===== config.mk =====
export PLATFORM = ihp-sg13g2
export DESIGN_NAME = traffic_control_multi
export DESIGN_NICKNAME = d
export VERILOG_FILES = /design/src/rtl/traffic_control_multi.sv
export SDC_FILE = /design/constraint.sdc
export NUM_CORES = 1
export LEC_CHECK = 0
export BUFFER_PORTS_ARGS = -buffer_cell sg13g2_buf_2
export CORE_AREA = 18 18 81 84
export DETAILED_ROUTE_END_ITERATION = 7
export DIE_AREA = 0 0 99 102
export GPL_ROUTABILITY_DRIVEN = 0
export PLACE_DENSITY = 0.84
export SYNTH_ARGS = -nofsm -noshare
export SYNTH_HDL_FRONTEND = slang
export SYNTH_SLANG_ARGS = --single-unit

===== constraint.sdc =====
create_clock -name clk -period 1.9 [get_ports clk]
set_input_delay 0.285 -clock clk [delete_from_list [all_inputs] [get_ports clk]]
set_output_delay 0.285 -clock clk [all_outputs]
set_load 0.01 [all_outputs]

===== src/rtl/traffic_control_multi.sv =====
// Round-robin intersection controller for NUM_DIRS approaches with all-red clearance,
// latched pedestrian walk and emergency preemption that never cuts yellow or clearance.
module traffic_control_multi #(
  parameter int NUM_DIRS     = 4,
  parameter int CNT_W        = 8,
  parameter int GREEN_TIME   = 10,
  parameter int YELLOW_TIME  = 3,
  parameter int ALL_RED_TIME = 2,
  parameter int PED_TIME     = 5,
  parameter int EMG_MIN_TIME = 6
) (
  input  logic                        clk,
  input  logic                        rst_a,
  input  logic                        ped_request,
  input  logic [NUM_DIRS-1:0]         emergency_dir,
  output logic [3*NUM_DIRS-1:0]       lights,
  output logic                        ped_walk,
  output logic                        emg_active,
  output logic [$clog2(NUM_DIRS)-1:0] active_dir
);

  localparam int DIR_W = $clog2(NUM_DIRS);

  localparam logic [CNT_W-1:0] GREEN_LAST   = CNT_W'(GREEN_TIME - 1);
  localparam logic [CNT_W-1:0] YELLOW_LAST  = CNT_W'(YELLOW_TIME - 1);
  localparam logic [CNT_W-1:0] ALL_RED_LAST = CNT_W'(ALL_RED_TIME - 1);
  localparam logic [CNT_W-1:0] PED_LAST     = CNT_W'(PED_TIME - 1);
  localparam logic [CNT_W-1:0] EMG_LAST     = CNT_W'(EMG_MIN_TIME - 1);

  typedef enum logic [2:0] {
    S_GREEN,
    S_YELLOW,
    S_ALL_RED,
    S_PED_WALK,
    S_EMG_GREEN
  } state_e;

  state_e             state_q, state_d;
  logic [DIR_W-1:0]   cur_dir_q, cur_dir_d;
  logic [CNT_W-1:0]   cnt_q, cnt_d;
  logic               ped_pending_q, ped_pending_d;

  logic               emg_req;
  logic [DIR_W-1:0]   emg_sel;
  logic [DIR_W-1:0]   next_dir;
  logic [2:0]         lamp;

  // Lowest-numbered requesting approach wins the emergency arbitration.
  always_comb begin
    emg_sel = '0;
    for (int i = NUM_DIRS - 1; i >= 0; i--) begin
      if (emergency_dir[i]) emg_sel = DIR_W'(i);
    end
  end

  assign emg_req  = |emergency_dir;
  assign next_dir = (cur_dir_q == DIR_W'(NUM_DIRS - 1)) ? '0 : cur_dir_q + DIR_W'(1);

  always_comb begin
    state_d       = state_q;
    cur_dir_d     = cur_dir_q;
    cnt_d         = cnt_q + CNT_W'(1);
    ped_pending_d = ped_pending_q | (ped_request && (state_q != S_PED_WALK));

    case (state_q)
      S_GREEN: begin
        if (emg_req && (emg_sel == cur_dir_q)) state_d = S_EMG_GREEN;
        else if (emg_req || (cnt_q == GREEN_LAST)) state_d = S_YELLOW;
      end
      S_YELLOW: begin
        if (cnt_q == YELLOW_LAST) state_d = S_ALL_RED;
      end
      S_ALL_RED: begin
        if (cnt_q == ALL_RED_LAST) begin
          if (emg_req) begin
            state_d   = S_EMG_GREEN;
            cur_dir_d = emg_sel;
          end else if (ped_pending_q) begin
            state_d = S_PED_WALK;
          end else begin
            state_d   = S_GREEN;
            cur_dir_d = next_dir;
          end
        end
      end
      S_PED_WALK: begin
        // An aborted walk stays pending so it is served again after the emergency.
        if (emg_req) begin
          state_d       = S_ALL_RED;
          ped_pending_d = 1'b1;
        end else if (cnt_q == PED_LAST) begin
          state_d = S_ALL_RED;
        end
      end
      S_EMG_GREEN: begin
        if (!emergency_dir[cur_dir_q] && (cnt_q >= EMG_LAST)) state_d = S_YELLOW;
        else if (cnt_q >= EMG_LAST) cnt_d = cnt_q;
      end
      default: state_d = S_GREEN;
    endcase

    if (state_d != state_q) cnt_d = '0;
    if ((state_d == S_PED_WALK) && (state_q != S_PED_WALK)) ped_pending_d = 1'b0;
  end

  always_ff @(posedge clk) begin
    if (rst_a) begin
      state_q       <= S_GREEN;
      cur_dir_q     <= '0;
      cnt_q         <= '0;
      ped_pending_q <= 1'b0;
    end else begin
      state_q       <= state_d;
      cur_dir_q     <= cur_dir_d;
      cnt_q         <= cnt_d;
      ped_pending_q <= ped_pending_d;
    end
  end

  always_comb begin
    lamp       = 3'b001;
    ped_walk   = 1'b0;
    emg_active = 1'b0;
    case (state_q)
      S_GREEN:     lamp = 3'b100;
      S_EMG_GREEN: begin
        lamp       = 3'b100;
        emg_active = 1'b1;
      end
      S_YELLOW:    lamp = 3'b010;
      S_PED_WALK:  ped_walk = 1'b1;
      default:     lamp = 3'b001;
    endcase
  end

  always_comb begin
    for (int i = 0; i < NUM_DIRS; i++) begin
      lights[3*i +: 3] = (DIR_W'(i) == cur_dir_q) ? lamp : 3'b001;
    end
  end

  assign active_dir = cur_dir_q;

endmodule


### Word-level counts from Yosys, hierarchy flattened

Index checks and enable logic that the tools add are counted.

| operators by class | value |
|---|---|
| add/sub/neg operators | 2 |
| magnitude comparators | 2 |
| equality and inequality tests | 18 |
| mux-type cells | 31 |
| bitwise gates (word level) | 1 |
| reductions and logical operators | 13 |

Operator list:

| operator | number |
|---|---|
| 3-bit 2-to-1 mux | 12 |
| 8-bit 2-to-1 mux | 3 |
| 2-bit 2-to-1 mux | 8 |
| 3-bit case mux with 5 select lines | 1 |
| 3-bit by 2-bit == test with 1-bit output (second input constant) | 3 |
| 8-bit by 1-bit adder with 8-bit output (second input constant) | 1 |
| 8-bit by 1-bit == test with 1-bit output (second input constant) | 1 |
| 8-bit by 2-bit == test with 1-bit output (second input constant) | 1 |
| 8-bit by 3-bit == test with 1-bit output (second input constant) | 1 |
| 8-bit by 4-bit == test with 1-bit output (second input constant) | 1 |
| 8-bit by 3-bit >= comparator with 1-bit output (second input constant) | 1 |
| 3-bit case mux with 2 select lines | 1 |
| 2-bit OR reduction | 3 |
| 1-bit 2-to-1 mux | 5 |
| 2-bit == test (first input constant) | 2 |
| 1-bit logical AND | 4 |
| 4-bit OR reduction | 1 |
| 3-bit by 1-bit == test with 1-bit output (second input constant) | 1 |
| 3-bit == test (second input constant) | 1 |
| 3-bit logical NOT | 1 |
| 2-bit by 3-bit less-than comparator with 1-bit output (second input constant) | 1 |
| 3-bit by 2-bit inequality test with 1-bit output (second input constant) | 1 |
| 3-bit inequality test | 1 |
| 3-bit inequality test (second input constant) | 1 |
| 11 further kinds | 11 |

| word-level totals | value |
|---|---|
| bits in registers | 14 |
| input port bits | 7 |
| output and inout bits | 16 |
| logic and storage cells | 71 |

### Longest topological paths before layout

Gate-level depths: netlist (run 1).

| depth | value |
|---|---|
| depth in word-level cells | 11 |
| depth in mapped cells | 8 |
| gate-level depth less buffers | 6 |

### Least setup slack after synthesis (run 1)

Ideal clock, no wire load.

| timing path | value |
|---|---|
| path kind | input-to-reg |
| from | input port emergency_dir[1] |
| to | register cnt_q[0] |
| data arrival time | 1.147 ns |
| slack | 0.623 ns |
| cell stages on the path | 7 |
| cells stage by stage | nor4_1 > nand2_1 > and4_1 > o21ai_1 > nand4_1 > buf_2 > nor3_1 |

| on the way | value |
|---|---|
| cells in the longest elaborated chain, start to end | 8 |
| elaborated cells on any way between the ends | 22 |

Ends and longest elaborated chain:

| element | RTL line | text |
|---|---|---|
| start: declaration | 15 | `input logic [NUM_DIRS-1:0] emergency_dir,` |
| 1-bit binary-select mux with 2-bit select / 2-bit 2-to-1 mux (equally long branches) | 96, 52 |  |
| 1-bit 2-to-1 mux (not written as such) / 2-bit 2-to-1 mux (equally long branches) | 96, 52 |  |
| 1-bit logical NOT / 2-bit == test (equally long branches) | 96, 67 |  |
| 1-bit logical AND, on equally long branches | 96, 67 |  |
| 3-bit 2-to-1 mux, on equally long branches | 96, 67 |  |
| 3-bit case mux with 5 select lines | 65 | `case (state_q)` |
| 3-bit inequality test | 102 | `if (state_d != state_q) cnt_d = '0;` |
| 2-bit OR reduction (no source line) | - |  |
| end signal: assignment | 115 | `cnt_q <= cnt_d;` |
| end: declaration | 40 | `logic [CNT_W-1:0] cnt_q, cnt_d;` |

Parallel ways exist; a longest one is shown, timed or not. The select of a mux whose other input is x is not followed.
A chain may end at the register's enable or synchronous reset.

### Worst setup path after layout (run 1)

| timing path | value |
|---|---|
| from | register cnt_q[4] |
| to | register cnt_q[6] |

| on the way | value |
|---|---|
| cells in the longest elaborated chain, start to end | 7 |
| elaborated cells on any way between the ends | 22 |

Ends and longest elaborated chain:

| element |
|---|
| parallel branches: the longest is 7 deep, another holds 8-bit by 3-bit >= comparator with 1-bit output |

Several ways; the timed one is not identified. The select of a mux whose other input is x is not followed.

==> impl_results.md, run 1 <==
- Synth warnings: 1
- Min cycle time layout: 1.51 ns
- Clk root buf: buf_2
- Worst slew margin: 90.6%
- Setup Skew: 0.000895 ns
- PD cells: around 270 nW/um2
- Register area: 686 um2
- Clock Pin Slew Worst Setup and Hold Paths: 0.07 ns
- WS Path Type: register to register
- Combinational family with the most area after synthesis: simple AND/OR/NAND/NOR gates
- Power, Total: 0.613 mW
- Yosys reg bits: 14
- # port buffers: 22
- CTS tree: done
- Xor/xnor share of the synthesized area: 5.90%
- Post-Route WL: 3.95 mm
- Slew Limit Fails: 0
- Syn Inst Count: 143
- Syn-to-layout area delta: 15.3%
- Slew of the pin with the lowest slew margin: ~0.24 ns
- Fmax achieved: 0.662 GHz
- DP Area: 2240 um2
- Tapcell Cnt: 0
- Max Cap Viol: 0
- Starting density of the core: 49.1%
- Avg Cell Area, Syn: 13.8 um2
- Crit-path max FO: 8
- Largest net degree at the start of global routing: 9
- Mapped cell area: 1970 um2
- Hold-critical path depth: 2
- Post-cts sizing count: 0
- Fin area: 2270 um2
- Area of the multi-input gates: 1170 um2
- Insertion delay to the later sink of the worst-skew pair: 0.17 ns
- Worst min path class: primary input to register
- Status: completed
- Final hold vios: 0
- Antenna diodes: 0
- Compound-cell area share of the yosys netlist: between 10% and 20%
- Static Leak: 118 nW
- Grt ovf: 0
- Commonest non-fill, non-tap cell in the layout: buf_2
- Max-fanout violation count: 0
- Reg2reg path depth: 7
- Total track usage: 5.55%
- Crit path DAT: 1.57 ns
- Initial antenna violation count: 0
- Post-CTS Setup Bufs: 0
- Final setup TNS: 0 ns
- Die width: 99 um
- Vias: 1,103
- Dpl hpwl: 3.29 mm
- Final clock period utilization by the worst path: about four fifths
- TritonCTS buffer count: 3
- Post-synthesis mux area share: 2.86%
- DRT antenna net count: 0
- Die height: 102 um
- Maximum clock insertion buffer count: 2
- IO Pins: 23
- Cts-stage hold buffer count: 0
- Most frequent cells in the layout: buf_2, nor2_1, dfrbpq_1, tiehi, nor3_1
- Peak VDD IR: about 3.2 mV
- Initial DRC count: a little over 80
- Setup-failing EPs final: 0
- Crit path launch type: register
- Unique cell type count in the Yosys netlist: 31
- RSZ-0062 raised after global routing: no
- Row cnt: 17
- Core area: 4010 um2
- Number of global-route vias before repair: about 1.1k
- DR WL/cell: 21.8 um
- Proportion of layout cells with a drive suffix above 1: 16.0%
- WP data required: about 2.0 ns
- Clk sinks: 14
- Avg Vias per Cell: 6.09
- Sequential share of the synthesized area: 34.8%
- Fin nets: 190
- Fill count: around 230
- Simple-gate area share of the yosys netlist: 38.7%
- Die Area: 10,100 um2
- Pre-antenna DRT Iters: 4
- Global-route wire length before repair: 6.26 mm
- H-tree depth: 1
- DRC viols: 0
- CP endpoint kind: register
cell type report:
| class | instances | area share (%) |
|---|---|---|
| Clock buffer | 3 | 1.20 |
| Inverter | 9 | 2.16 |
| Multi-Input combinational cell | 114 | 51.6 |
| Sequential cell | 14 | 30.2 |
| Tie cell | 14 | 4.48 |
| Timing Repair Buffer | 27 | 10.4 |
power by group:
| part | total, mW | switching (mW) | internal [mW] |
|---|---|---|---|
| clock | 0.0886 | 0.0567 | 0.0318 |
| combinational | 0.104 | 0.0650 | 0.0390 |
| sequential | 0.421 | 0.0113 | 0.409 |
| total | 0.613 | 0.133 | 0.480 |
cell usage after synthesis:
cell / instances / area, um2
a221oi_1: 2 / 29.0
a21oi_1: 10 / 90.7
and2_2: 1 / 10.9
a22oi_1: 2 / 21.7
xor2_1: 7 / 102
and4_1: 3 / 43.5
nor4_1: 2 / 21.8
buf_1: 2 / 14.5
inv_1: 9 / 49.0
xnor2_1: 1 / 14.5
nor4_2: 1 / 21.8
o21ai_1: 6 / 54.4
buf_8: 1 / 23.6
and2_1: 10 / 90.7
nand2b_1: 3 / 27.2
nor3_2: 1 / 16.3
nor3_1: 12 / 109
nand2_1: 10 / 72.6
dfrbpq_1: 14 / 686
or4_1: 4 / 58.1
tiehi: 1 / 7.26
mux2_1: 1 / 18.1
mux4_1: 1 / 38.1
buf_2: 2 / 18.1
nor2_1: 15 / 109
a21o_1: 2 / 25.4
and3_1: 1 / 12.7
a21oi_2: 1 / 14.5
nor2b_1: 8 / 72.6
nand4_1: 3 / 32.7
nand3_1: 7 / 63.5
metal layers:
metal   track usage (%)  part of all wire (%)  wire, um  vias to the layer above
Metal5                0                     0         0                        -
Metal1                -                     -         -                      576
Metal4                0                   5.3       209                        0
Metal3             7.73                    41      1630                       43
Metal2             15.2                    53      2110                      484
critical path, cell delays in order (launching register included):
cell,delay [ns]
dfrbpq_1,0.22
or4_1,0.27
nor3_2,0.22
and4_1,0.26
a22oi_1,0.11
nand4_1,0.07
buf_1,0.17
nor3_1,0.08
stage by stage:
stage               util [%]  std cells  worst slack (ns)  hold slack [ns]
floorplan                  -        156             0.623            0.285
global placement        55.9        178             0.475            0.311
detailed placement      55.9        178             0.406            0.310
CTS                     56.6        181             0.397            0.271
global route            56.6        181             0.223            0.268
finish                  56.6        181             0.388            0.268
sequential cells by signal (all words and copies together) (netlist names):
name,flops
state_q,3
cnt_q,8
active_dir,2
ped_pending_q,1
cell families (layout without fill, tap and decap cells):
group                  Yosys count  count (layout)
AO/OA/AOI/OAI                   23              23
XOR/XNOR                         8               8
buffers and inverters           14              39
flip-flops                      14              14
multiplexers                     2               2
other                            1              14
AND/OR/NAND/NOR                 81              81
path summary, 6_finish.rpt:
kind	from	endpoint	slack [ns]
worst max-delay path	cnt_q[4]	cnt_q[6]	0.39
worst max register to register	cnt_q[4]	cnt_q[6]	0.39
worst min register to register	ped_pending_q	ped_pending_q	0.33
worst min-delay path	rst_a	active_dir[0]	0.27
No activity file was read; power rests on OpenSTA's default activity.
==> run 2, diff against run 1 <==
Clock period 1.9 ns to 1.5 ns, I/O delays scaled along.
==> impl_results.md, run 2 (synthesis gave the netlist of run 1 again) <==
- Status: completed (unchanged)
- Worst slew margin: 91.7% (was 90.6%)
- Vias: 1,148 (was 1,103)
- Fin area: 2410 um2 (was 2270 um2)
- Dpl hpwl: 3.35 mm (was 3.29 mm)
- Combinational power share: 19.7% (was 17.0%)
- Final hold vios: 0 (unchanged)
- WP data required: 1.55 ns (was 1.96 ns)
- Crit path DAT: 1.51 ns (was 1.57 ns)
- Psw: 0.180 mW (was 0.133 mW)
- DRT antenna net count: 0 (unchanged)
- CP endpoint kind: register (unchanged)
- Peak VDD IR: 2.42 mV (was 3.16 mV)
- Number of global-route vias before repair: 1,108 (was 1,059)
- Clock Power Share: 13.9% (was 14.4%)
- Global-route wire length before repair: 6.73 mm (was 6.26 mm)
- Switching Fraction: 22.3% (was 21.7%)
- Final core utilization: 60.1% (was 56.6%)
- RSZ-0062 raised after global routing: yes (was no)
- Avg Vias per Cell: 5.92 (was 6.09)
- Initial DRC count: 99 (was 83)
- Commonest non-fill, non-tap cell in the layout: buf_2 (unchanged)
- Fill count: 229 (unchanged)
- Max-fanout violation count: 0 (unchanged)
- Die height: 102 um (unchanged)
- Most frequent cells in the layout: buf_2, nor2_1, buf_1 (was buf_2, nor2_1, dfrbpq_1, tiehi, nor3_1)
- Pre-antenna DRT Iters: 4 (unchanged)
- Hold-critical path depth: 2 (unchanged)
- Starting density of the core: 49.1% (unchanged)
- Static Leak: 108 nW (was 118 nW)
- R2R Setup Slk: 0.04 ns (was 0.39 ns)
- Min cycle time layout: 1.46 ns (was 1.51 ns)
- Max FFs per register: 8 (unchanged)
- H-tree depth: 1 (unchanged)
- Crit path launch type: register (unchanged)
- Register area: 693 um2 (was 686 um2)
- Cts-stage hold buffer count: 0 (unchanged)
- Crit-path max FO: 8 (unchanged)
- Tapcell Cnt: 0 (unchanged)
- Largest net degree at the start of global routing: 9 (unchanged)
- R2R Path End: cnt_q[7] (was cnt_q[6])
- Max Cap Viol: 0 (unchanged)
- Metal4 wire len: 115 um (was 209 um)
- Metal2 Routed Length: 2.43 mm (was 2.11 mm)
- Worst r2r src: cnt_q[4] (unchanged)
- CTS tree: done (unchanged)
- Fin nets: 203 (was 190)
- Clk sinks: 14 (unchanged)
- Row cnt: 17 (unchanged)
- Area of the multi-input gates: 1180 um2 (was 1170 um2)
- Fmax achieved: 0.685 GHz (was 0.662 GHz)
- Clk root buf: buf_2 (unchanged)
- Top reg by flops: cnt_q (unchanged)
- Initial antenna violation count: 0 (unchanged)
- Maximum clock insertion buffer count: 2 (unchanged)
- Setup-failing EPs final: 0 (unchanged)
- Insertion delay to the later sink of the worst-skew pair: 0.18 ns (was 0.17 ns)
- Die Area: 10,100 um2 (unchanged)
- Int Power: 0.626 mW (was 0.480 mW)
- Proportion of layout cells with a drive suffix above 1: 19.6% (was 16.0%)
- Grt ovf: 0 (unchanged)
- Total track usage: 5.89% (was 5.55%)
- Post-Route WL: 4.27 mm (was 3.95 mm)
- Slew Limit Fails: 0 (unchanged)
- Fin cells: 194 (was 181)
- DP Area: 2260 um2 (was 2240 um2)
- # port buffers: 22 (unchanged)
- Syn-to-layout area delta: 22.5% (was 15.3%)
- Placed Cells: 180 (was 178)
- Core area: 4010 um2 (unchanged)
- Hold EP: active_dir[0] (unchanged)
- PD cells: 334 nW/um2 (was 270 nW/um2)
- Final setup TNS: 0 ns (unchanged)
- Reg power frac: 66.4% (was 68.6%)
- Final clock period utilization by the worst path: 97.3% (was 79.6%)
- Antenna diodes: 0 (unchanged)
- Worst min path class: primary input to register (unchanged)
- DR WL/cell: 22.0 um (was 21.8 um)
- Reg2reg path depth: 7 (unchanged)
- Slew of the pin with the lowest slew margin: 0.208 ns (was 0.235 ns)
- DRC viols: 0 (unchanged)
- Clock Pin Slew Worst Setup and Hold Paths: 0.07 ns (about the same)
- Wire length on Metal3: 1.72 mm (was 1.63 mm)
- Die width: 99 um (unchanged)
- TritonCTS buffer count: 3 (unchanged)
- Worst hold path startpoint: rst_a (unchanged)
- WS Path Type: register to register (unchanged)
- Setup Skew: 0.00227 ns (was 0.000895 ns)
- IO Pins: 23 (unchanged)
[run 2: cell types whose count changed in the layout (fill, tap and decap cells not counted), sizes merged]
| cell | previous run | this run |
|---|---|---|
| buf | 30 | 43 |
[run 2: per-layer routing]
| metal | GRT usage (%) | part of all wire (%) |
|---|---|---|
| Metal2 | 16.4 | 57 |
| Metal3 | 8.03 | 40 |
| Metal4 | 0 | 2.7 |
| Metal5 | 0 | 0 |
[run 2: through the flow]
step           setup slack [ns]  hold slack (ns)  power, mW
2_1_floorplan             0.239            0.278      0.629
3_3_place_gp            -0.0130            0.307      0.669
5_1_grt                 -0.0402            0.201      0.840
6_report                 0.0410            0.212      0.806
4_1_cts                  0.0256            0.210      0.785
3_5_place_dp            -0.0861            0.307      0.677
[run 2: worst max path at each step]
| stage | slack [ns] | cells past startpoint | to | from |
|---|---|---|---|---|
| floorplan | 0.24 | 8 | cnt_q[4] | active_dir[1] |
| global placement | -0.01 | 7 | cnt_q[7] | emergency_dir[1] |
| detailed placement | -0.09 | 7 | cnt_q[4] | emergency_dir[1] |
| CTS | 0.03 | 6 | cnt_q[4] | cnt_q[4] |
| global route | -0.04 | 7 | cnt_q[7] | cnt_q[4] |
| finish | 0.04 | 7 | cnt_q[7] | cnt_q[4] |
[run 2: area by class of cell]
cell class,count,share of cell area [%]
inverter,9,2.03
timing repair buffer,40,14.7
multi-input combinational,114,49.1
sequential,14,28.7
tie,14,4.21
clock buffer,3,1.13
[run 2: critical path, cell delays in order, from the launching register on]
cell      delay, ns
dfrbpq_2       0.21
or4_1          0.25
nor4_2         0.18
buf_2          0.12
or4_1          0.18
nand4_1        0.16
xor2_1         0.14
nor3_1         0.09
[run 2: timing repair]
item	in CTS	in global routing
pin swaps	1	8
setup buffers	1	10
cloned	0	0
setup endpoints to repair	8	8
gates resized for setup	0	7
endpoints found under the hold margin	0	0
[run 2: power groups by stage]
| stage | Sequential [mW] | Clock (mW) | Combinational [mW] |
|---|---|---|---|
| 2_1_floorplan | 0.539 | 0 | 0.0903 |
| 6_report | 0.536 | 0.112 | 0.159 |
| 3_5_place_dp | 0.545 | 0 | 0.132 |
| 4_1_cts | 0.534 | 0.115 | 0.136 |
| 5_1_grt | 0.535 | 0.131 | 0.175 |
| 3_3_place_gp | 0.544 | 0 | 0.125 |
==> run 3, diff against run 2 <==
==> constraint.sdc (replaced) <==
create_clock -name clk -period 1.5 [get_ports clk]
set_input_delay 0.075 -clock clk [delete_from_list [all_inputs] [get_ports clk]]
set_output_delay 0.075 -clock clk [all_outputs]
set_load 0.01 [all_outputs]
==> impl_results.md, run 3 (synthesis gave the netlist of run 1 again) <==
- Crit-path max FO: 7 (was 8)
- Die width: 99 um (unchanged)
- Status: completed (unchanged)
- R2R Path End: cnt_q[2] (was cnt_q[7])
- Avg Vias per Cell: 6.11 (was 5.92)
- Worst hold path startpoint: rst_a (unchanged)
- Vias: 1,149 (was 1,148)
- Clk root buf: buf_2 (unchanged)
- Total track usage: 5.82% (was 5.89%)
- Wire length on Metal3: 1.77 mm (was 1.72 mm)
- Hold EP: active_dir[0] (unchanged)
- DR WL/cell: 21.6 um (was 22.0 um)
- Metal2 Routed Length: 2.02 mm (was 2.43 mm)
- TritonCTS buffer count: 3 (unchanged)
- Hold-critical path depth: 2 (unchanged)
- Crit path DAT: 1.46 ns (was 1.51 ns)
- Largest net degree at the start of global routing: 9 (unchanged)
- Die Area: 10,100 um2 (unchanged)
- Row cnt: 17 (unchanged)
- H-tree depth: 1 (unchanged)
- Initial DRC count: 93 (was 99)
- CP max stage delay: 0.25 ns (about the same)
- Post-Route WL: 4.06 mm (was 4.27 mm)
- Clock Pin Slew Worst Setup and Hold Paths: 0.08 ns (was 0.07 ns)
- WP data required: 1.55 ns (about the same)
- Placed Cells: 180 (unchanged)
- Tapcell Cnt: 0 (unchanged)
- CP dominant cell by count: or4_1 (unchanged)
- Setup-failing EPs final: 0 (unchanged)
- Insertion delay to the later sink of the worst-skew pair: 0.17 ns (was 0.18 ns)
- Worst min path class: primary input to register (unchanged)
- Most frequent cells in the layout: buf_2, nor2_1, dfrbpq_1, tiehi, nor3_1 (was buf_2, nor2_1, buf_1)
- Final clock period utilization by the worst path: 94.0% (was 97.3%)
- WS Path Type: register to register (unchanged)
- Die height: 102 um (unchanged)
- Fmax achieved: 0.709 GHz (was 0.685 GHz)
- Min cycle time layout: 1.41 ns (was 1.46 ns)
- Proportion of layout cells with a drive suffix above 1: 17.6% (was 19.6%)
- RSZ-0062 raised after global routing: no (was yes)
- Critical Path, Cell by Cell: or4_1 -> nor3_2 -> buf_2 -> or4_1 -> buf_1 -> nand3_1 -> xor2_1 -> nor3_1 (was or4_1 -> nor4_2 -> buf_2 -> or4_1 -> nand4_1 -> xor2_1 -> nor3_1)
- Starting density of the core: 49.1% (unchanged)
- Reg2reg path depth: 8 (was 7)
- Global-route wire length before repair: 6.52 mm (was 6.73 mm)
- Final core utilization: 58.6% (was 60.1%)
- Pre-antenna DRT Iters: 4 (unchanged)
- Max FFs per register: 8 (unchanged)
- Worst slew margin: 90.7% (was 91.7%)
- Slew Limit Fails: 0 (unchanged)
- Max-fanout violation count: 0 (unchanged)
- Final setup TNS: 0 ns (unchanged)
- Grt ovf: 0 (unchanged)
- Metal4 wire len: 259 um (was 115 um)
- Antenna diodes: 0 (unchanged)
- Dpl hpwl: 3.25 mm (was 3.35 mm)
- Power, Total: 0.800 mW (was 0.806 mW)
- Commonest non-fill, non-tap cell in the layout: buf_2 (unchanged)
- Peak VDD IR: 5.66 mV (was 2.42 mV)
- Maximum clock insertion buffer count: 2 (unchanged)
- Max Cap Viol: 0 (unchanged)
- Core area: 4010 um2 (unchanged)
- Setup Skew: 0.00400 ns (was 0.00227 ns)
- PD cells: 341 nW/um2 (was 334 nW/um2)
- DRT antenna net count: 0 (unchanged)
- CP endpoint kind: register (unchanged)
- Syn-to-layout area delta: 19.3% (was 22.5%)
- R2R Setup Slk: 0.09 ns (was 0.04 ns)
- Number of global-route vias before repair: 1,059 (was 1,108)
- IO Pins: 23 (unchanged)
- Slowest cell on the critical path: or4_1 (unchanged)
- Worst r2r src: cnt_q[5] (was cnt_q[4])
- WHS: 0.0622 ns (was 0.212 ns)
- Static Leak: 116 nW (was 108 nW)
- Final hold vios: 0 (unchanged)
- Initial antenna violation count: 0 (unchanged)
- Crit path launch type: register (unchanged)
- Fin nets: 197 (was 203)
- Clk sinks: 14 (unchanged)
- Top reg by flops: cnt_q (unchanged)
- # port buffers: 22 (unchanged)
- Fin cells: 188 (was 194)
- CTS tree: done (unchanged)
- DRC viols: 0 (unchanged)
- Slew of the pin with the lowest slew margin: 0.232 ns (was 0.208 ns)
-- run 3: power by group --
part	total, mW	internal [mW]	switching [mW]
Combinational	0.151	0.0648	0.0865
Sequential	0.535	0.518	0.0165
Clock	0.114	0.0404	0.0733
-- run 3: through the flow --
step                setup slack [ns]  area [um2]
floorplan                      0.239        2060
global placement              0.0784        2260
detailed placement           -0.0370        2260
CTS                           0.0318        2300
global route                  0.0117        2350
finish                        0.0893        2350
-- run 3: area by class of cell --
type                    count  area, um2
clock buffers               3       27.2
multi-input cells         114       1170
repair buffers             34        314
fillers                   219       1660
flip-flops and latches     14        686
inverters                   9       49.0
tie cells                  14        102
-- run 3: worst max-delay path, delay by kind of cell, from the launching register on --
kind          cells  cell delay [ns]
flops             1             0.23
buf+inv           2             0.24
xor+xnor          1             0.12
simple gates      5             0.70
-- run 3: metal layers --
metal   vias to the layer above  share of wire, %  track usage (%)
Metal5                        -                 0                0
Metal4                        0               6.4            0.282
Metal3                       41                44             8.25
Metal2                      517                50             15.5
Metal1                      591                 -                -
-- run 3: what timing repair did --
action	in CTS	in global routing
resized for setup	0	2
endpoints found under the hold margin	0	0
setup endpoints to repair	8	9
setup buffers	1	4
hold buffers	0	0
pin swaps	1	3
-- run 3: how the worst max path moves through the flow --
stage	start	to	slack [ns]	cells after the start
floorplan	active_dir[1]	cnt_q[4]	0.24	8
global placement	cnt_q[5]	cnt_q[4]	0.08	7
detailed placement	cnt_q[5]	cnt_q[6]	-0.04	7
CTS	cnt_q[5]	cnt_q[6]	0.03	7
global route	cnt_q[4]	cnt_q[1]	0.01	8
finish	cnt_q[5]	cnt_q[2]	0.09	8
